[src/rtl/six_step_commutator.sv]
// six_step_commutator: six-step commutation with PWM chopping, a kick watchdog and a latched timeout fault.
// Outputs are registered one clk after the counter state; no flow control. SIX_STEP_SOFT_START_EN adds a duty ramp.
module six_step_commutator #(
  parameter int PWM_BITS   = 8,
  parameter int TICK_DIV   = 25000,
  parameter int WD_TIMEOUT = 5000000
`ifdef SIX_STEP_SOFT_START_EN
  , parameter int RAMP_DIV = 50000
`endif
) (
  input  logic                clk,
  input  logic                rst_n,
  input  logic                enable,
  input  logic                dir,
  input  logic [15:0]         step_period,
  input  logic [PWM_BITS-1:0] duty,
  input  logic                wd_kick,
  output logic                sw1,
  output logic                sw2,
  output logic                sw3,
  output logic                watchdog,
  output logic [2:0]          step_idx,
  output logic                fault
);
  localparam int WDW = $clog2(WD_TIMEOUT + 1);
  localparam int TKW = (TICK_DIV > 1) ? $clog2(TICK_DIV) : 1;
  localparam logic [WDW-1:0] WD_MAX   = WDW'(WD_TIMEOUT);
  localparam logic [TKW-1:0] TICK_MAX = TKW'(TICK_DIV - 1);

  typedef enum logic [1:0] {IDLE, RUN, FAULT} state_e;

  state_e              state_q, state_d;
  logic                kick_s1_q, kick_s2_q, kick_s3_q;
  logic                kick_edge, timeout, run, tick, pwm_on;
  logic [WDW-1:0]      wd_cnt_q, wd_cnt_d;
  logic [TKW-1:0]      tick_cnt_q, tick_cnt_d;
  logic [15:0]         step_cnt_q, step_cnt_d;
  logic [2:0]          step_idx_q, step_idx_d;
  logic [PWM_BITS-1:0] pwm_cnt_q, pwm_cnt_d;
  logic [PWM_BITS-1:0] duty_q, duty_d, duty_eff, duty_cmp;
  logic [2:0]          sw_q, sw_d;
  logic                watchdog_q, watchdog_d;
  logic                fault_q, fault_d;

  function automatic logic [2:0] step_pattern(input logic [2:0] idx);
    case (idx)
      3'd0:    step_pattern = 3'b100;
      3'd1:    step_pattern = 3'b110;
      3'd2:    step_pattern = 3'b010;
      3'd3:    step_pattern = 3'b011;
      3'd4:    step_pattern = 3'b001;
      3'd5:    step_pattern = 3'b101;
      default: step_pattern = 3'b000;
    endcase
  endfunction

  assign run       = (state_q == RUN);
  assign kick_edge = kick_s2_q ^ kick_s3_q;
  assign tick      = run && (tick_cnt_q == TICK_MAX);

  // Watchdog count only advances in RUN, so entering RUN always starts from zero.
  always_comb begin
    wd_cnt_d = '0;
    if (run && !kick_edge) begin
      wd_cnt_d = (wd_cnt_q == WD_MAX) ? WD_MAX : wd_cnt_q + 1'b1;
    end
  end
  assign timeout = run && (wd_cnt_d == WD_MAX);

  always_ff @(posedge clk or negedge rst_n) begin
    if (!rst_n) begin
      state_q <= IDLE;
    end else begin
      state_q <= state_d;
    end
  end

  always_comb begin
    state_d = state_q;
    case (state_q)
      IDLE:    if (enable) state_d = RUN;
      RUN:     if (!enable) state_d = IDLE;
               else if (timeout) state_d = FAULT;
      FAULT:   if (!enable) state_d = IDLE;
      default: state_d = IDLE;
    endcase
  end

  always_comb begin
    tick_cnt_d = '0;
    pwm_cnt_d  = '0;
    if (run) begin
      tick_cnt_d = tick ? '0 : tick_cnt_q + 1'b1;
      pwm_cnt_d  = pwm_cnt_q + 1'b1;
    end
  end

  // A period that starts this cycle already compares against the freshly sampled duty.
  assign duty_eff = (pwm_cnt_q == '0) ? duty : duty_q;
  always_comb begin
    duty_d = duty_q;
    if (pwm_cnt_q == '0) duty_d = duty;
  end

  always_comb begin
    step_cnt_d = step_cnt_q;
    step_idx_d = step_idx_q;
    if (!run || step_period == 16'd0) begin
      step_cnt_d = '0;
    end else if (tick) begin
      if (step_cnt_q >= step_period - 16'd1) begin
        step_cnt_d = '0;
        if (dir) step_idx_d = (step_idx_q == 3'd5) ? 3'd0 : step_idx_q + 3'd1;
        else     step_idx_d = (step_idx_q == 3'd0) ? 3'd5 : step_idx_q - 3'd1;
      end else begin
        step_cnt_d = step_cnt_q + 16'd1;
      end
    end
  end

`ifdef SIX_STEP_SOFT_START_EN
  localparam int RDW = (RAMP_DIV > 1) ? $clog2(RAMP_DIV) : 1;
  localparam logic [RDW-1:0] RAMP_MAX = RDW'(RAMP_DIV - 1);
  logic [RDW-1:0]      ramp_div_q, ramp_div_d;
  logic [PWM_BITS-1:0] ramp_q, ramp_d;

  always_comb begin
    ramp_div_d = '0;
    ramp_d     = '0;
    if (run) begin
      ramp_d = ramp_q;
      if (ramp_div_q == RAMP_MAX) begin
        ramp_div_d = '0;
        if (ramp_q != '1) ramp_d = ramp_q + 1'b1;
      end else begin
        ramp_div_d = ramp_div_q + 1'b1;
      end
    end
  end

  always_ff @(posedge clk or negedge rst_n) begin
    if (!rst_n) begin
      ramp_div_q <= '0;
      ramp_q     <= '0;
    end else begin
      ramp_div_q <= ramp_div_d;
      ramp_q     <= ramp_d;
    end
  end

  assign duty_cmp = (ramp_q < duty_eff) ? ramp_q : duty_eff;
`else
  assign duty_cmp = duty_eff;
`endif

  assign pwm_on = (pwm_cnt_q < duty_cmp);

  // Output decode: commands are only live while RUN is both current and next state.
  always_comb begin
    sw_d       = 3'b000;
    watchdog_d = (state_d == RUN);
    fault_d    = (state_d == FAULT);
    if (run && state_d == RUN && pwm_on) sw_d = step_pattern(step_idx_q);
  end

  always_ff @(posedge clk or negedge rst_n) begin
    if (!rst_n) begin
      kick_s1_q  <= 1'b0;
      kick_s2_q  <= 1'b0;
      kick_s3_q  <= 1'b0;
      wd_cnt_q   <= '0;
      tick_cnt_q <= '0;
      step_cnt_q <= '0;
      step_idx_q <= '0;
      pwm_cnt_q  <= '0;
      duty_q     <= '0;
      sw_q       <= 3'b000;
      watchdog_q <= 1'b0;
      fault_q    <= 1'b0;
    end else begin
      kick_s1_q  <= wd_kick;
      kick_s2_q  <= kick_s1_q;
      kick_s3_q  <= kick_s2_q;
      wd_cnt_q   <= wd_cnt_d;
      tick_cnt_q <= tick_cnt_d;
      step_cnt_q <= step_cnt_d;
      step_idx_q <= step_idx_d;
      pwm_cnt_q  <= pwm_cnt_d;
      duty_q     <= duty_d;
      sw_q       <= sw_d;
      watchdog_q <= watchdog_d;
      fault_q    <= fault_d;
    end
  end

  assign {sw1, sw2, sw3} = sw_q;
  assign watchdog        = watchdog_q;
  assign fault           = fault_q;
  assign step_idx        = step_idx_q;
endmodule

[config.mk]
export PLATFORM = asap7
export DESIGN_NAME = six_step_commutator
export DESIGN_NICKNAME = d
export VERILOG_FILES = /design/src/rtl/six_step_commutator.sv
export SDC_FILE = /design/constraint.sdc
export NUM_CORES = 1
export LEC_CHECK = 0
export BUFFER_PORTS_ARGS = -buffer_cell BUFx2_ASAP7_75t_R
export CAP_MARGIN = 5
export CORE_MARGIN = 1.5
export CORE_UTILIZATION = 60
export CORNER = TC
export CTS_BUF_LIST = BUFx8_ASAP7_75t_R BUFx16f_ASAP7_75t_R
export CTS_CLUSTER_SIZE = 24
export DETAILED_ROUTE_END_ITERATION = 12
export GPL_ROUTABILITY_DRIVEN = 0
export PLACE_DENSITY = 0.85
export SLEW_MARGIN = 20
export SYNTH_ARGS = -nofsm -noshare
export SYNTH_HDL_FRONTEND = slang
export SYNTH_SLANG_ARGS = --single-unit
export TNS_END_PERCENT = 10
[constraint.sdc]
# times in ps, capacitances in fF
create_clock -name clk -period 1220 [get_ports clk]
set_clock_uncertainty 15 [all_clocks]
set_input_delay 61 -clock clk [delete_from_list [all_inputs] [get_ports clk]]
set_output_delay 61 -clock clk [all_outputs]
set_load 1 [all_outputs]
# Word level (Yosys, flattened, before mapping)
# Cells that the tools add are included.
# Widths: inputs -> output; s select.
[totals]
register_bits = 83
out_inout_bits = 8
elab_cells = 69
[classes]
add_sub_neg = 7
magnitude_cmp = 2
n_eq_ne = 12
n_mux = 19
n_bitwise = 2
n_reduce_logical = 14
[op_table]
columns = ["operator", "count"]
rows = [
  ["$mux 16", 3],
  ["$eq 23x23->1 const B", 2],
  ["$mux 23", 2],
  ["$mux 15", 2],
  ["$add 23x1->23 const B", 1],
  ["$pmux 3 s6", 1],
  ["$add 16x1->16 const B", 1],
  ["$ge 16x16->1", 1],
  ["$logic_not 16->1", 1],
  ["$mux 8", 2],
  ["$sub 16x1->16 const B", 1],
  ["$add 15x1->15 const B", 1],
  ["$eq 15x15->1 const B", 1],
  ["$mux 3", 4],
  ["$add 8x1->8 const B", 1],
  ["$logic_not 8->1", 1],
  ["$lt 8x8->1", 1],
  ["$mux 2", 4],
  ["$eq 3x2->1 const B", 2],
  ["$eq 3x3->1 const B", 2],
  ["$pmux 2 s3", 1],
  ["$logic_and 1x1->1", 5],
  ["$eq 2x1->1 const B", 2],
  ["$eq 2x2->1 const B", 2],
  ["11 further kinds", 12],
]

# Logic depth before layout (Yosys ltp)
# Gate-level depths: netlist of the first run.
[logic_depth]
depth_word = 13
ltp_mapped = 12
ltp_nobuf = 10

# Worst setup path after synthesis of the first run
# Ideal clock, no wire load.
[synth_timing]
path_type = "register to register"
start = "reg wd_cnt_q[0]"
end = "reg sw_q[2]"
t_arrival_ps = 447.5
t_required_ps = 1176.8
slack_ps = 729.3
path_stages_with_launch = 13
path_buffers = 2
synth_period_minus_slack_ps = 490.7
path_cell_list = "DFFASRHQNx1 > BUFx6f > OR5x1 > OR4x1 > BUFx3 > OR5x1 > OR3x1 > XNOR2x1 > NAND2x1 > OR5x2 > AND5x1 > OAI21x1 > AOI211x1"
[synth_via]
elab_chain_cells = 12
elab_cells_between_ends = 13
cone_classes = "add/sub: 1; eq/ne: 3; mux: 6; reduce/logical: 3"
[synth_rtl]
columns = ["element", "line_no", "source"]
rows = [
  ["start, declared", "35", "logic [WDW-1:0] wd_cnt_q, wd_cnt_d;"],
  ["start signal, assigned", "184", "wd_cnt_q <= wd_cnt_d;"],
  ["$add 23x1->23 or $eq 23x23->1 (tied branches)", "65", "wd_cnt_d = (wd_cnt_q == WD_MAX) ? WD_MAX : wd_cnt_q + 1'b1;"],
  ["$mux 23 (*)", "65", ""],
  ["$mux 23 (*)", "64", "if (run && !kick_edge) begin"],
  ["$eq 23x23->1 (*)", "68", "assign timeout = run && (wd_cnt_d == WD_MAX);"],
  ["$logic_and 1x1->1 (*)", "68", ""],
  ["$mux 2 (*)", "83", "else if (timeout) state_d = FAULT;"],
  ["$mux 2 (*)", "82", "RUN: if (!enable) state_d = IDLE;"],
  ["$pmux 2 s3 (*)", "80", "case (state_q)"],
  ["$eq 2x1->1 (*)", "163", "if (run && state_d == RUN && pwm_on) sw_d = step_pattern(step_idx_q);"],
  ["$logic_and 1x1->1 (*) (2 in series)", "163", ""],
  ["$mux 3 (*)", "163", ""],
  ["net sw_d[2]", "41", "logic [2:0] sw_q, sw_d;"],
  ["end signal, assigned", "190", "sw_q <= sw_d;"],
  ["end, declared", "41", ""],
]
# Mark *: on every way through the listed nets, which the timed path passes. The rest lies on a longest branch.
# A chain may end at the register's enable or synchronous reset.

# Final worst setup path of the first run
# Ends and elaborated chain as after synthesis.

==> results.txt, run 1 <==
outcome -> complete, no violations
Die ar. -> 200 um2
Reg clk slew, reported paths -> 18 ps
Post-Synthesis Cell Area -> 74.3 um2
H-tree depth -> 3
power density cells -> 1540 nW/um2
DRT iter0 DRCs -> 106
clock tree sinks -> 81
adder-cell area share of the yosys netlist -> 1.06%
Hold Vio Cnt, Final -> 0
Crit. End Element -> flop
Startpoint Class -> flop
Compound-Gate Fraction of Synth Area -> 14.5%
Worst Slack Setup Final -> 689 ps
DRC violations left -> 0
root buffer cell -> BUFx8
reg-to-reg slack, setup -> 689 ps
cell depth of the worst setup path -> 10
slew margin rel. -> 47.8%
period utilization -> 43.5%
CTS Buf Count -> 9
Post-Syn Area per Cell -> 0.140 um2
overall routing resource usage -> 7.71%
setup TNS -> 0 ps
fillers -> 588
final slew viol count -> 0
post-synth cell types -> 37
WP data required -> 1249 ps
Simple-Gate Fraction of Synth Area -> 30.0%
r2r endpoint -> sw_q[2]
DR WL/cell -> 1.74 um
FMAX -> 1880 MHz
kind of cell adding the most delay to the critical path -> simple AND/OR/NAND/NOR gates
Max Cap Violations -> 0
Final Util -> 70.4%
share of cells above drive strength 1 -> 29.5%
largest net degree at the start of global routing -> 82
# port buffers -> 36
crit path cell chain -> OR5x1 -> OR4x1 -> OR5x1 -> XOR2x2 -> NAND2x1 -> OR5x1 -> OR5x2 -> AND5x1 -> OAI21x1 -> AOI211x1
Setup Viol. Count Final -> 0
post-synth top area share -> 41.3%
Seq cells post-synth -> 81
largest family of logic cells by synthesized area -> simple AND/OR/NAND/NOR gates
drt first pass iters -> 4
top post-synthesis cells by area -> DFFASRHQNx1 41%, AND3x1 5.5%, OR3x1 5.2%, NAND2x1 4.6%, XNOR2x2 4.3%
dpl ws -> 679 ps
Chip Width -> 14.1 um
CP Buf/Inv Count -> 0
hold_sp -> enable
P&R area growth vs syn -> 13.2%
hold path cells -> 2
Avg Vias per Cell -> 7.21
total grt overflow -> 0
worst skew pair latency -> 54 ps
peak supply drop -> 1.43 mV
dpl hpwl -> 939 um
worst setup path class -> flop to flop
CP most frequent cell -> OR5x1
Hold Path Class -> input port to flop
IO Pins -> 37
nets -> 673
row cnt -> 40
sequential share of the synthesized area -> 41.3%
synth warn -> 1
critical path's largest stage delay -> 87 ps
worst reg2reg path depth -> 10
Via Count -> 5249
Initial Util -> 62.2%
placed inst area -> 81.4 um2
clk buf depth -> 2
Antenna Cells -> 0
Core ar. -> 120 um2
CTS tree -> done
Hold EP -> state_q[0]
Critical Path Fanout Max -> 8
Worst-Margin Slew -> 167 ps
r2r startpoint -> wd_cnt_q[0]
Critical Path AT -> 560 ps
XOR/XNOR Fraction of Synth Area -> 7.79%
Tmin final -> 531 ps
total routed wirelength -> 1270 um
Post-Syn Instances -> 531
DIE HEIGHT -> 14.1 um
number of global-route vias before repair -> 4696
total power -> 0.000130 W
Slowest-stage cell, CP -> DFFASRHQNx1
Leakage -> 61.6 nW
RSZ-0062 raised after global routing -> false
Routed Antenna Nets -> 0
fin area -> 84.2 um2
leading area contributor after synthesis -> DFFASRHQNx1
first-pass GRT wire length -> 2100 um
[layout by cell type (no fill, tap or decap), types with 2 or more instances in the layout]
master / count
OR2x2: 20
AND3x1: 47
AND2x2: 29
AO21x1: 20
OAI21x1: 18
AOI21x1: 2
NOR2x1: 18
NAND2x1: 39
OR5x1: 8
MAJx2: 6
NOR3x1: 2
OA21x2: 28
AO221x1: 3
OR3x1: 44
XOR2x2: 15
OA211x2: 10
BUFx8: 9
AO22x1: 2
OA31x2: 3
AND5x1: 3
TIEHIx1: 81
BUFx16f: 2
AOI211x1: 4
AND4x1: 12
XNOR2x2: 20
OA22x2: 3
INVx1: 54
BUFx2: 37
INVx2: 2
DFFASRHQNx1: 81
OR4x1: 12
NAND3x1: 5
[Yosys cell counts (all sizes together)]
library cell and count:
BUF 18, OR2 20, OA21 28, OR4 12, AOI21 2, OA22 3, OR5 9, XNOR2 21
NAND2 39, AOI22 1, DFFASRHQN 81, AND4 12, MAJ 6, AO21 20, AND3 47, AOI211 4
AND2 29, NOR2 18, XOR2 15, AND5 3, NOR3 2, TIEHI 1, AO22 2, AO221 3
OA31 3, OAI21 18, OR3 45, INV 54, OA211 10, NAND3 5
[state kept, by name, summed over array words and instances (netlist names), 3 cells and up]
name / count
step_idx: 3
pwm_cnt_q: 8
sw_q: 3
tick_cnt_q: 15
wd_cnt_q: 23
step_cnt_q: 16
duty_q: 8
[power by group]
part           switching [W]  leakage (nW)  internal, W
registers         0.00000203          12.2    0.0000510
clock network      0.0000283          2.61    0.0000270
logic              0.0000119          46.8   0.00000967
[layout make-up]
cell class | count | area, um2 | share of cell area, %
clock buffer | 9 | 1.57 | 1.87
clock inverter | 6 | 0.437 | 0.520
inverter | 54 | 2.51 | 2.98
multi-input combinational | 377 | 39.6 | 47.1
sequential | 81 | 30.7 | 36.5
tap | 80 | 2.33 | 2.77
tie | 81 | 3.54 | 4.21
timing repair buffer | 40 | 3.43 | 4.07
[through the flow]
step | cells | hold slack [ps]
2_1_floorplan | 611 | 24.8
3_3_place_gp | 710 | 31.6
3_5_place_dp | 710 | 32.4
4_1_cts | 726 | 9.54
5_1_grt | 728 | 8.00
6_report | 728 | 9.86
[cells by family (layout without fill, tap and decap cells)]
logic type / count (synthesis) / after routing
simple gates: 241 / 241
xor+xnor: 36 / 36
compound gates: 94 / 94
fa+ha+maj: 6 / 6
buf+inv: 72 / 109
other cells: 1 / 81
flops: 81 / 81
[per-layer routing]
metal	track usage, %	wire, um	vias to the layer above	share of wire (%)
M6	0	0	0	0
M4	1.80	116	35	9.2
M7	0	0	-	0
M5	1.87	37	0	2.9
M1	-	-	1978	-
M2	18.4	463	2907	37
M3	15.6	647	329	51
[worst max-delay path by stage]
stage                           endpoint  slack, ps      startpoint
after floorplan                  sw_q[2]        729     wd_cnt_q[0]
after global placement    step_cnt_q[14]        690  step_period[2]
after detailed placement  step_cnt_q[14]        679  step_period[2]
after CTS                        sw_q[1]        691     wd_cnt_q[0]
after global routing             sw_q[2]        676     wd_cnt_q[0]
final                            sw_q[2]        689     wd_cnt_q[0]
[timing repair]
action	4_1_cts	5_1_grt
hold buffers	1	0
hold endpoints to repair	1	0
setup buffers	0	0
gates resized for setup	0	0
Power figures use the tool's default switching activity.
==> inputs of run 2 (changes only) <==
- CORE_UTILIZATION: 60 -> 55
- PLACE_DENSITY: 0.85 -> 0.82
- clock period: 1220 -> 430 ps (I/O delays scaled with it)
==> results.txt, run 2 (same netlist as run 1, synthesis figures left out) <==
final slew viol count -> 0 (unchanged)
worst setup path class -> flop to flop (unchanged)
CTS tree -> done (unchanged)
crit path launch -> wd_cnt_q[4] (was wd_cnt_q[0])
Critical Path Fanout Max -> 6 (was 8)
row cnt -> 42 (was 40)
clock tree sinks -> 81 (unchanged)
Initial Util -> 56.5% (was 62.2%)
FMAX -> 2180 MHz (was 1880 MHz)
Antenna Cells -> 0 (unchanged)
CP most frequent cell -> OR5x1 (unchanged)
outcome -> complete, but fails checks (was complete, no violations)
crit path cell chain -> OR5x1 -> OR4x1 -> OR5x1 -> XOR2x2 -> NAND2x1 -> OR5x1 -> OR5x2 -> BUFx3 -> OAI21x1 -> AND2x2 (was OR5x1 -> OR4x1 -> OR5x1 -> XOR2x2 -> NAND2x1 -> OR5x1 -> OR5x2 -> AND5x1 -> OAI21x1 -> AOI211x1)
root buffer cell -> BUFx8 (unchanged)
Critical Path AT -> 479 ps (was 560 ps)
M3 routed WL -> 710 um (was 647 um)
overall routing resource usage -> 7.85% (was 7.71%)
Max Cap Violations -> 0 (unchanged)
worst reg2reg path depth -> 10 (unchanged)
# port buffers -> 36 (unchanged)
DRC violations left -> 0 (unchanged)
Finished Layout Cells -> 815 (was 728)
Hold Path Class -> input port to flop (unchanged)
critical path's largest stage delay -> 61 ps (was 87 ps)
Final Util -> 69.4% (was 70.4%)
Leakage -> 74.7 nW (was 61.6 nW)
crit path to -> fault (was sw_q[2])
Worst-Margin Slew -> 219 ps (was 167 ps)
H-tree depth -> 3 (unchanged)
WP data required -> 451 ps (was 1249 ps)
Routed Antenna Nets -> 0 (unchanged)
WL M4 -> 105 um (was 116 um)
DP Cell Count -> 773 (was 710)
period utilization -> 107% (was 43.5%)
share of cells above drive strength 1 -> 37.6% (was 29.5%)
r2r endpoint -> fault (was sw_q[2])
most frequent cells in the layout -> 81 x DFFASRHQNx1, 81 x TIEHIx1, 61 x BUFx3, 58 x BUFx2, 54 x INVx1 (was 81 x DFFASRHQNx1, 81 x TIEHIx1, 54 x INVx1, 47 x AND3x1, 44 x OR3x1)
Avg Vias per Cell -> 6.64 (was 7.21)
CTS Buf Count -> 9 (unchanged)
Setup Viol. Count Final -> 4 (was 0)
Hold Vio Cnt, Final -> 0 (unchanged)
IO Pins -> 37 (unchanged)
Tmin final -> 458 ps (was 531 ps)
wl on M2 -> 488 um (was 463 um)
RSZ-0062 raised after global routing -> true (was false)
kind of cell adding the most delay to the critical path -> simple AND/OR/NAND/NOR gates (unchanged)
Core ar. -> 132 um2 (was 120 um2)
fillers -> 606 (was 588)
DRT iter0 DRCs -> 81 (was 106)
clk buf depth -> 2 (unchanged)
Worst Slack Setup Final -> -28.1 ps (was 689 ps)
worst skew pair latency -> 54 ps (about the same)
Via Count -> 5413 (was 5249)
r2r startpoint -> wd_cnt_q[4] (was wd_cnt_q[0])
Chip Width -> 14.6 um (was 14.1 um)
max FFs per register -> 23 (unchanged)
failing checks -> negative setup slack
number of global-route vias before repair -> 5189 (was 4696)
total routed wirelength -> 1340 um (was 1270 um)
cell depth of the worst setup path -> 10 (unchanged)
nets -> 755 (was 673)
Largest regs -> wd_cnt_q x23, step_cnt_q x16, tick_cnt_q x15 (unchanged)
reg-to-reg slack, setup -> -28 ps (was 689 ps)
CP Buf/Inv Count -> 1 (was 0)
slew margin rel. -> 31.6% (was 47.8%)
dpl hpwl -> 1040 um (was 939 um)
DR WL/cell -> 1.64 um (was 1.74 um)
Slowest-stage cell, CP -> DFFASRHQNx1 (unchanged)
sequential cell area -> 30.7 um2 (unchanged)
area of the multi-input gates -> 39.8 um2 (was 39.6 um2)
first-pass GRT wire length -> 2260 um (was 2100 um)
largest net degree at the start of global routing -> 51 (was 82)
Startpoint Class -> flop (unchanged)
power density cells -> 4250 nW/um2 (was 1540 nW/um2)
P&R area growth vs syn -> 22.8% (was 13.2%)
Die ar. -> 214 um2 (was 200 um2)
total grt overflow -> 0 (unchanged)
drt first pass iters -> 4 (unchanged)
Top reg by flops -> wd_cnt_q (unchanged)
Reg clk slew, reported paths -> 16 ps (was 18 ps)
peak supply drop -> 1.71 mV (was 1.43 mV)
Crit. End Element -> flop (unchanged)
DIE HEIGHT -> 14.6 um (was 14.1 um)
[run 2: cell types whose count changed in the layout (fill, tap and decap cells not counted), moves of 2 or more]
cell and change:
BUFx8 +2, BUFx2 +21, BUFx3 +60, INVx2 -2
BUFx16f -2, BUFx6f +3
[run 2: per-stage QoR]
stage | instance area [um2] | worst slack, ps | hold WS (ps) | total power [W] | TNS, ps
final | 91.3 | -28.1 | 4.87 | 0.000388 | -105
after floorplan | 78.0 | -56.5 | -14.7 | 0.000199 | -259
after CTS | 91.1 | -23.4 | 3.66 | 0.000388 | -85.3
after global placement | 87.0 | -21.7 | 12.1 | 0.000216 | -78.9
after global routing | 91.3 | -36.4 | 2.52 | 0.000400 | -144
after detailed placement | 87.0 | -27.3 | 12.4 | 0.000217 | -102
[run 2: area by class of cell]
| type | instances | area share [%] |
|---|---|---|
| Multi-Input combinational cell | 377 | 43.6 |
| Sequential cell | 81 | 33.6 |
| Timing Repair Buffer | 122 | 11.0 |
| Tie cell | 81 | 3.88 |
| Inverter | 54 | 2.75 |
| Tap cell | 84 | 2.68 |
| Clock buffer | 11 | 2.11 |
| Clock inverter | 5 | 0.399 |
[run 2: how the worst min path moves through the flow]
stage            start        end  slack, ps  depth (start not counted)
2_1_floorplan    rst_n  duty_q[0]        -15                          0
3_3_place_gp   wd_kick  kick_s1_q         12                          1
3_5_place_dp   wd_kick  kick_s1_q         12                          1
4_1_cts        wd_kick  kick_s1_q          4                          4
5_1_grt        wd_kick  kick_s1_q          3                          4
6_report       wd_kick  kick_s1_q          5                          4
[run 2: power breakdown]
group	switching, W	internal [W]
Sequential	0.00000466	0.000145
Combinational	0.0000362	0.0000320
Clock	0.0000791	0.0000910
[run 2: timing repair]
item	4_1_cts	5_1_grt
pin swaps	6	5
hold endpoints to repair	34	0
setup endpoints to repair	4	7
setup buffers	2	2
gates resized for setup	0	1
hold buffers	22	0
cloned	0	0
[run 2: routing by layer]
layer	global-route usage [%]	share of wire [%]
M2	17.0	37
M3	17.2	53
M4	1.67	7.9
M5	2.21	2.2
M6	0	0
M7	0	0
[run 2: tightest hold or removal path: stages]
cell   delay, ps
BUFx2         15
BUFx2         17
BUFx2         17
BUFx2         17
==> inputs of run 3 (changes only) <==
--- a/config.mk
+++ b/config.mk
@@ -9,3 +9,3 @@
 export CAP_MARGIN = 5
-export CORE_MARGIN = 1.5
+export CORE_MARGIN = 1.2
 export CORE_UTILIZATION = 55
@@ -16,3 +16,3 @@
 export GPL_ROUTABILITY_DRIVEN = 0
-export PLACE_DENSITY = 0.82
+export PLACE_DENSITY = 0.78
 export SLEW_MARGIN = 20
==> constraint.sdc (replaced) <==
# times in ps, capacitances in fF
create_clock -name clk -period 430 [get_ports clk]
set_clock_uncertainty 15 [all_clocks]
set_input_delay 86 -clock clk [delete_from_list [all_inputs] [get_ports clk]]
set_output_delay 86 -clock clk [all_outputs]
set_load 1 [all_outputs]
==> results.txt, run 3 (same netlist as run 1, synthesis figures left out) <==
dpl hpwl -> 1050 um (was 1040 um)
fin area -> 90.5 um2 (was 91.3 um2)
Max Cap Violations -> 0 (unchanged)
drt first pass iters -> 4 (unchanged)
H-tree depth -> 3 (unchanged)
Final Util -> 69.0% (was 69.4%)
power density cells -> 4050 nW/um2 (was 4250 nW/um2)
slew margin rel. -> 49.4% (was 31.6%)
number of global-route vias before repair -> 5156 (was 5189)
largest net degree at the start of global routing -> 50 (was 51)
worst setup path class -> flop to flop (unchanged)
Post-CTS Hold Buffers -> 0 (was 22)
Fin Hold WS -> 17.5 ps (was 4.87 ps)
Critical Path Fanout Max -> 6 (unchanged)
Core ar. -> 131 um2 (was 132 um2)
fillers -> 713 (was 606)
placed inst area -> 88.4 um2 (was 87.0 um2)
Chip Width -> 14.0 um (was 14.6 um)
Antenna Cells -> 0 (unchanged)
# port buffers -> 36 (unchanged)
total grt overflow -> 0 (unchanged)
overall routing resource usage -> 8.64% (was 7.85%)
clock tree sinks -> 81 (unchanged)
DR WL/cell -> 1.66 um (was 1.64 um)
Critical Path AT -> 487 ps (was 479 ps)
worst reg2reg path depth -> 10 (unchanged)
Worst Slack Setup Final -> -29.0 ps (was -28.1 ps)
r2r endpoint -> sw_q[2] (was fault)
Hold Vio Cnt, Final -> 0 (unchanged)
most frequent cells in the layout -> 81 x DFFASRHQNx1, 81 x TIEHIx1, 73 x BUFx3, 54 x INVx1, 46 x AND3x1 (was 81 x DFFASRHQNx1, 81 x TIEHIx1, 61 x BUFx3, 58 x BUFx2, 54 x INVx1)
Top reg by flops -> wd_cnt_q (unchanged)
share of cells above drive strength 1 -> 36.7% (was 37.6%)
total routed wirelength -> 1330 um (was 1340 um)
CTS tree -> done (unchanged)
DRT iter0 DRCs -> 99 (was 81)
Hold Path Class -> input port to flop (unchanged)
outcome -> complete, but fails checks (unchanged)
Initial Util -> 56.7% (was 56.5%)
Tmin final -> 459 ps (was 458 ps)
r2r startpoint -> wd_cnt_q[1] (was wd_cnt_q[4])
root buffer cell -> BUFx8 (unchanged)
peak supply drop -> 1.72 mV (was 1.71 mV)
IO Pins -> 37 (unchanged)
Largest regs -> wd_cnt_q x23, step_cnt_q x16, tick_cnt_q x15 (unchanged)
hold path cells -> 1 (was 4)
DIE HEIGHT -> 14.0 um (was 14.6 um)
FMAX -> 2180 MHz (about the same)
row cnt -> 42 (unchanged)
DRC violations left -> 0 (unchanged)
CTS Buf Count -> 9 (unchanged)
period utilization -> 107% (about the same)
RSZ-0062 raised after global routing -> true (unchanged)
# resized after CTS -> 0 (unchanged)
Reg clk slew, reported paths -> 16 ps (about the same)
setup TNS -> -111 ps (was -105 ps)
crit path to -> sw_q[2] (was fault)
clk buf depth -> 2 (unchanged)
crit path launch -> wd_cnt_q[1] (was wd_cnt_q[4])
reg-to-reg slack, setup -> -29 ps (was -28 ps)
nets -> 745 (was 755)
Via Count -> 5331 (was 5413)
Worst-Margin Slew -> 162 ps (was 219 ps)
Avg Vias per Cell -> 6.64 (about the same)
Setup Viol. Count Final -> 5 (was 4)
Die ar. -> 197 um2 (was 214 um2)
Crit. End Element -> flop (unchanged)
Startpoint Class -> flop (unchanged)
Leakage -> 74.1 nW (was 74.7 nW)
first-pass GRT wire length -> 2250 um (was 2260 um)
worst skew pair latency -> 55 ps (was 54 ps)
failing checks -> negative setup slack (unchanged)
final slew viol count -> 0 (unchanged)
max FFs per register -> 23 (unchanged)
Routed Antenna Nets -> 0 (unchanged)
P&R area growth vs syn -> 21.7% (was 22.8%)
WP data required -> 458 ps (was 451 ps)
-- run 3: through the flow --
stage,setup WS (ps),power [W],instances
floorplan,-67.8,0.000199,611
global placement,-51.3,0.000218,787
detailed placement,-57.4,0.000220,787
CTS,-34.0,0.000367,802
global route,-42.4,0.000378,803
finish,-29.0,0.000366,803
-- run 3: worst min-delay path by stage --
stage / startpoint / end / slack [ps]
after floorplan: kick_s1_q / kick_s2_q / 32
after global placement: kick_s1_q / kick_s2_q / 35
after detailed placement: kick_s1_q / kick_s2_q / 36
after CTS: wd_kick / kick_s1_q / 17
after global routing: wd_kick / kick_s1_q / 14
final: wd_kick / kick_s1_q / 18
-- run 3: area by class of cell --
| cell class | instances | area [um2] | share of cell area [%] |
|---|---|---|---|
| clock buffers | 9 | 1.57 | 1.74 |
| clock inverters | 5 | 0.306 | 0.338 |
| inverters | 54 | 2.51 | 2.77 |
| multi-input cells | 377 | 39.9 | 44.1 |
| flip-flops and latches | 81 | 30.7 | 33.9 |
| well taps | 84 | 2.45 | 2.71 |
| tie cells | 81 | 3.54 | 3.92 |
| repair buffers | 112 | 9.45 | 10.4 |
-- run 3: layer usage --
layer / GRT usage, % / up-vias / wire (um)
M7: 0 / - / 0
M6: 0 / 0 / 0
M5: 2.52 / 0 / 33
M4: 2.13 / 23 / 99
M3: 19.0 / 228 / 718
M2: 18.2 / 2959 / 481
M1: - / 2121 / -
-- run 3: critical path, stage by stage (launching register included) --
cell         delay [ps]
DFFASRHQNx1          60
OR5x1                54
OR4x1                57
OR5x1                56
XOR2x2               37
NAND2x1              10
OR5x1                39
OR5x2                56
AND5x2               28
OAI21x1              14
AOI211x1             19
-- run 3: report_power, final --
group	leakage (nW)	switching, W	internal [W]	total (W)
Combinational	59.5	0.0000352	0.0000314	0.0000667
Clock	2.43	0.0000751	0.0000744	0.000150
Sequential	12.2	0.00000511	0.000145	0.000150
-- run 3: timing repair --
action | CTS | global route
pin swaps | 9 | 5
setup endpoints to repair | 6 | 10
gates cloned | 0 | 0
setup buffers | 1 | 1
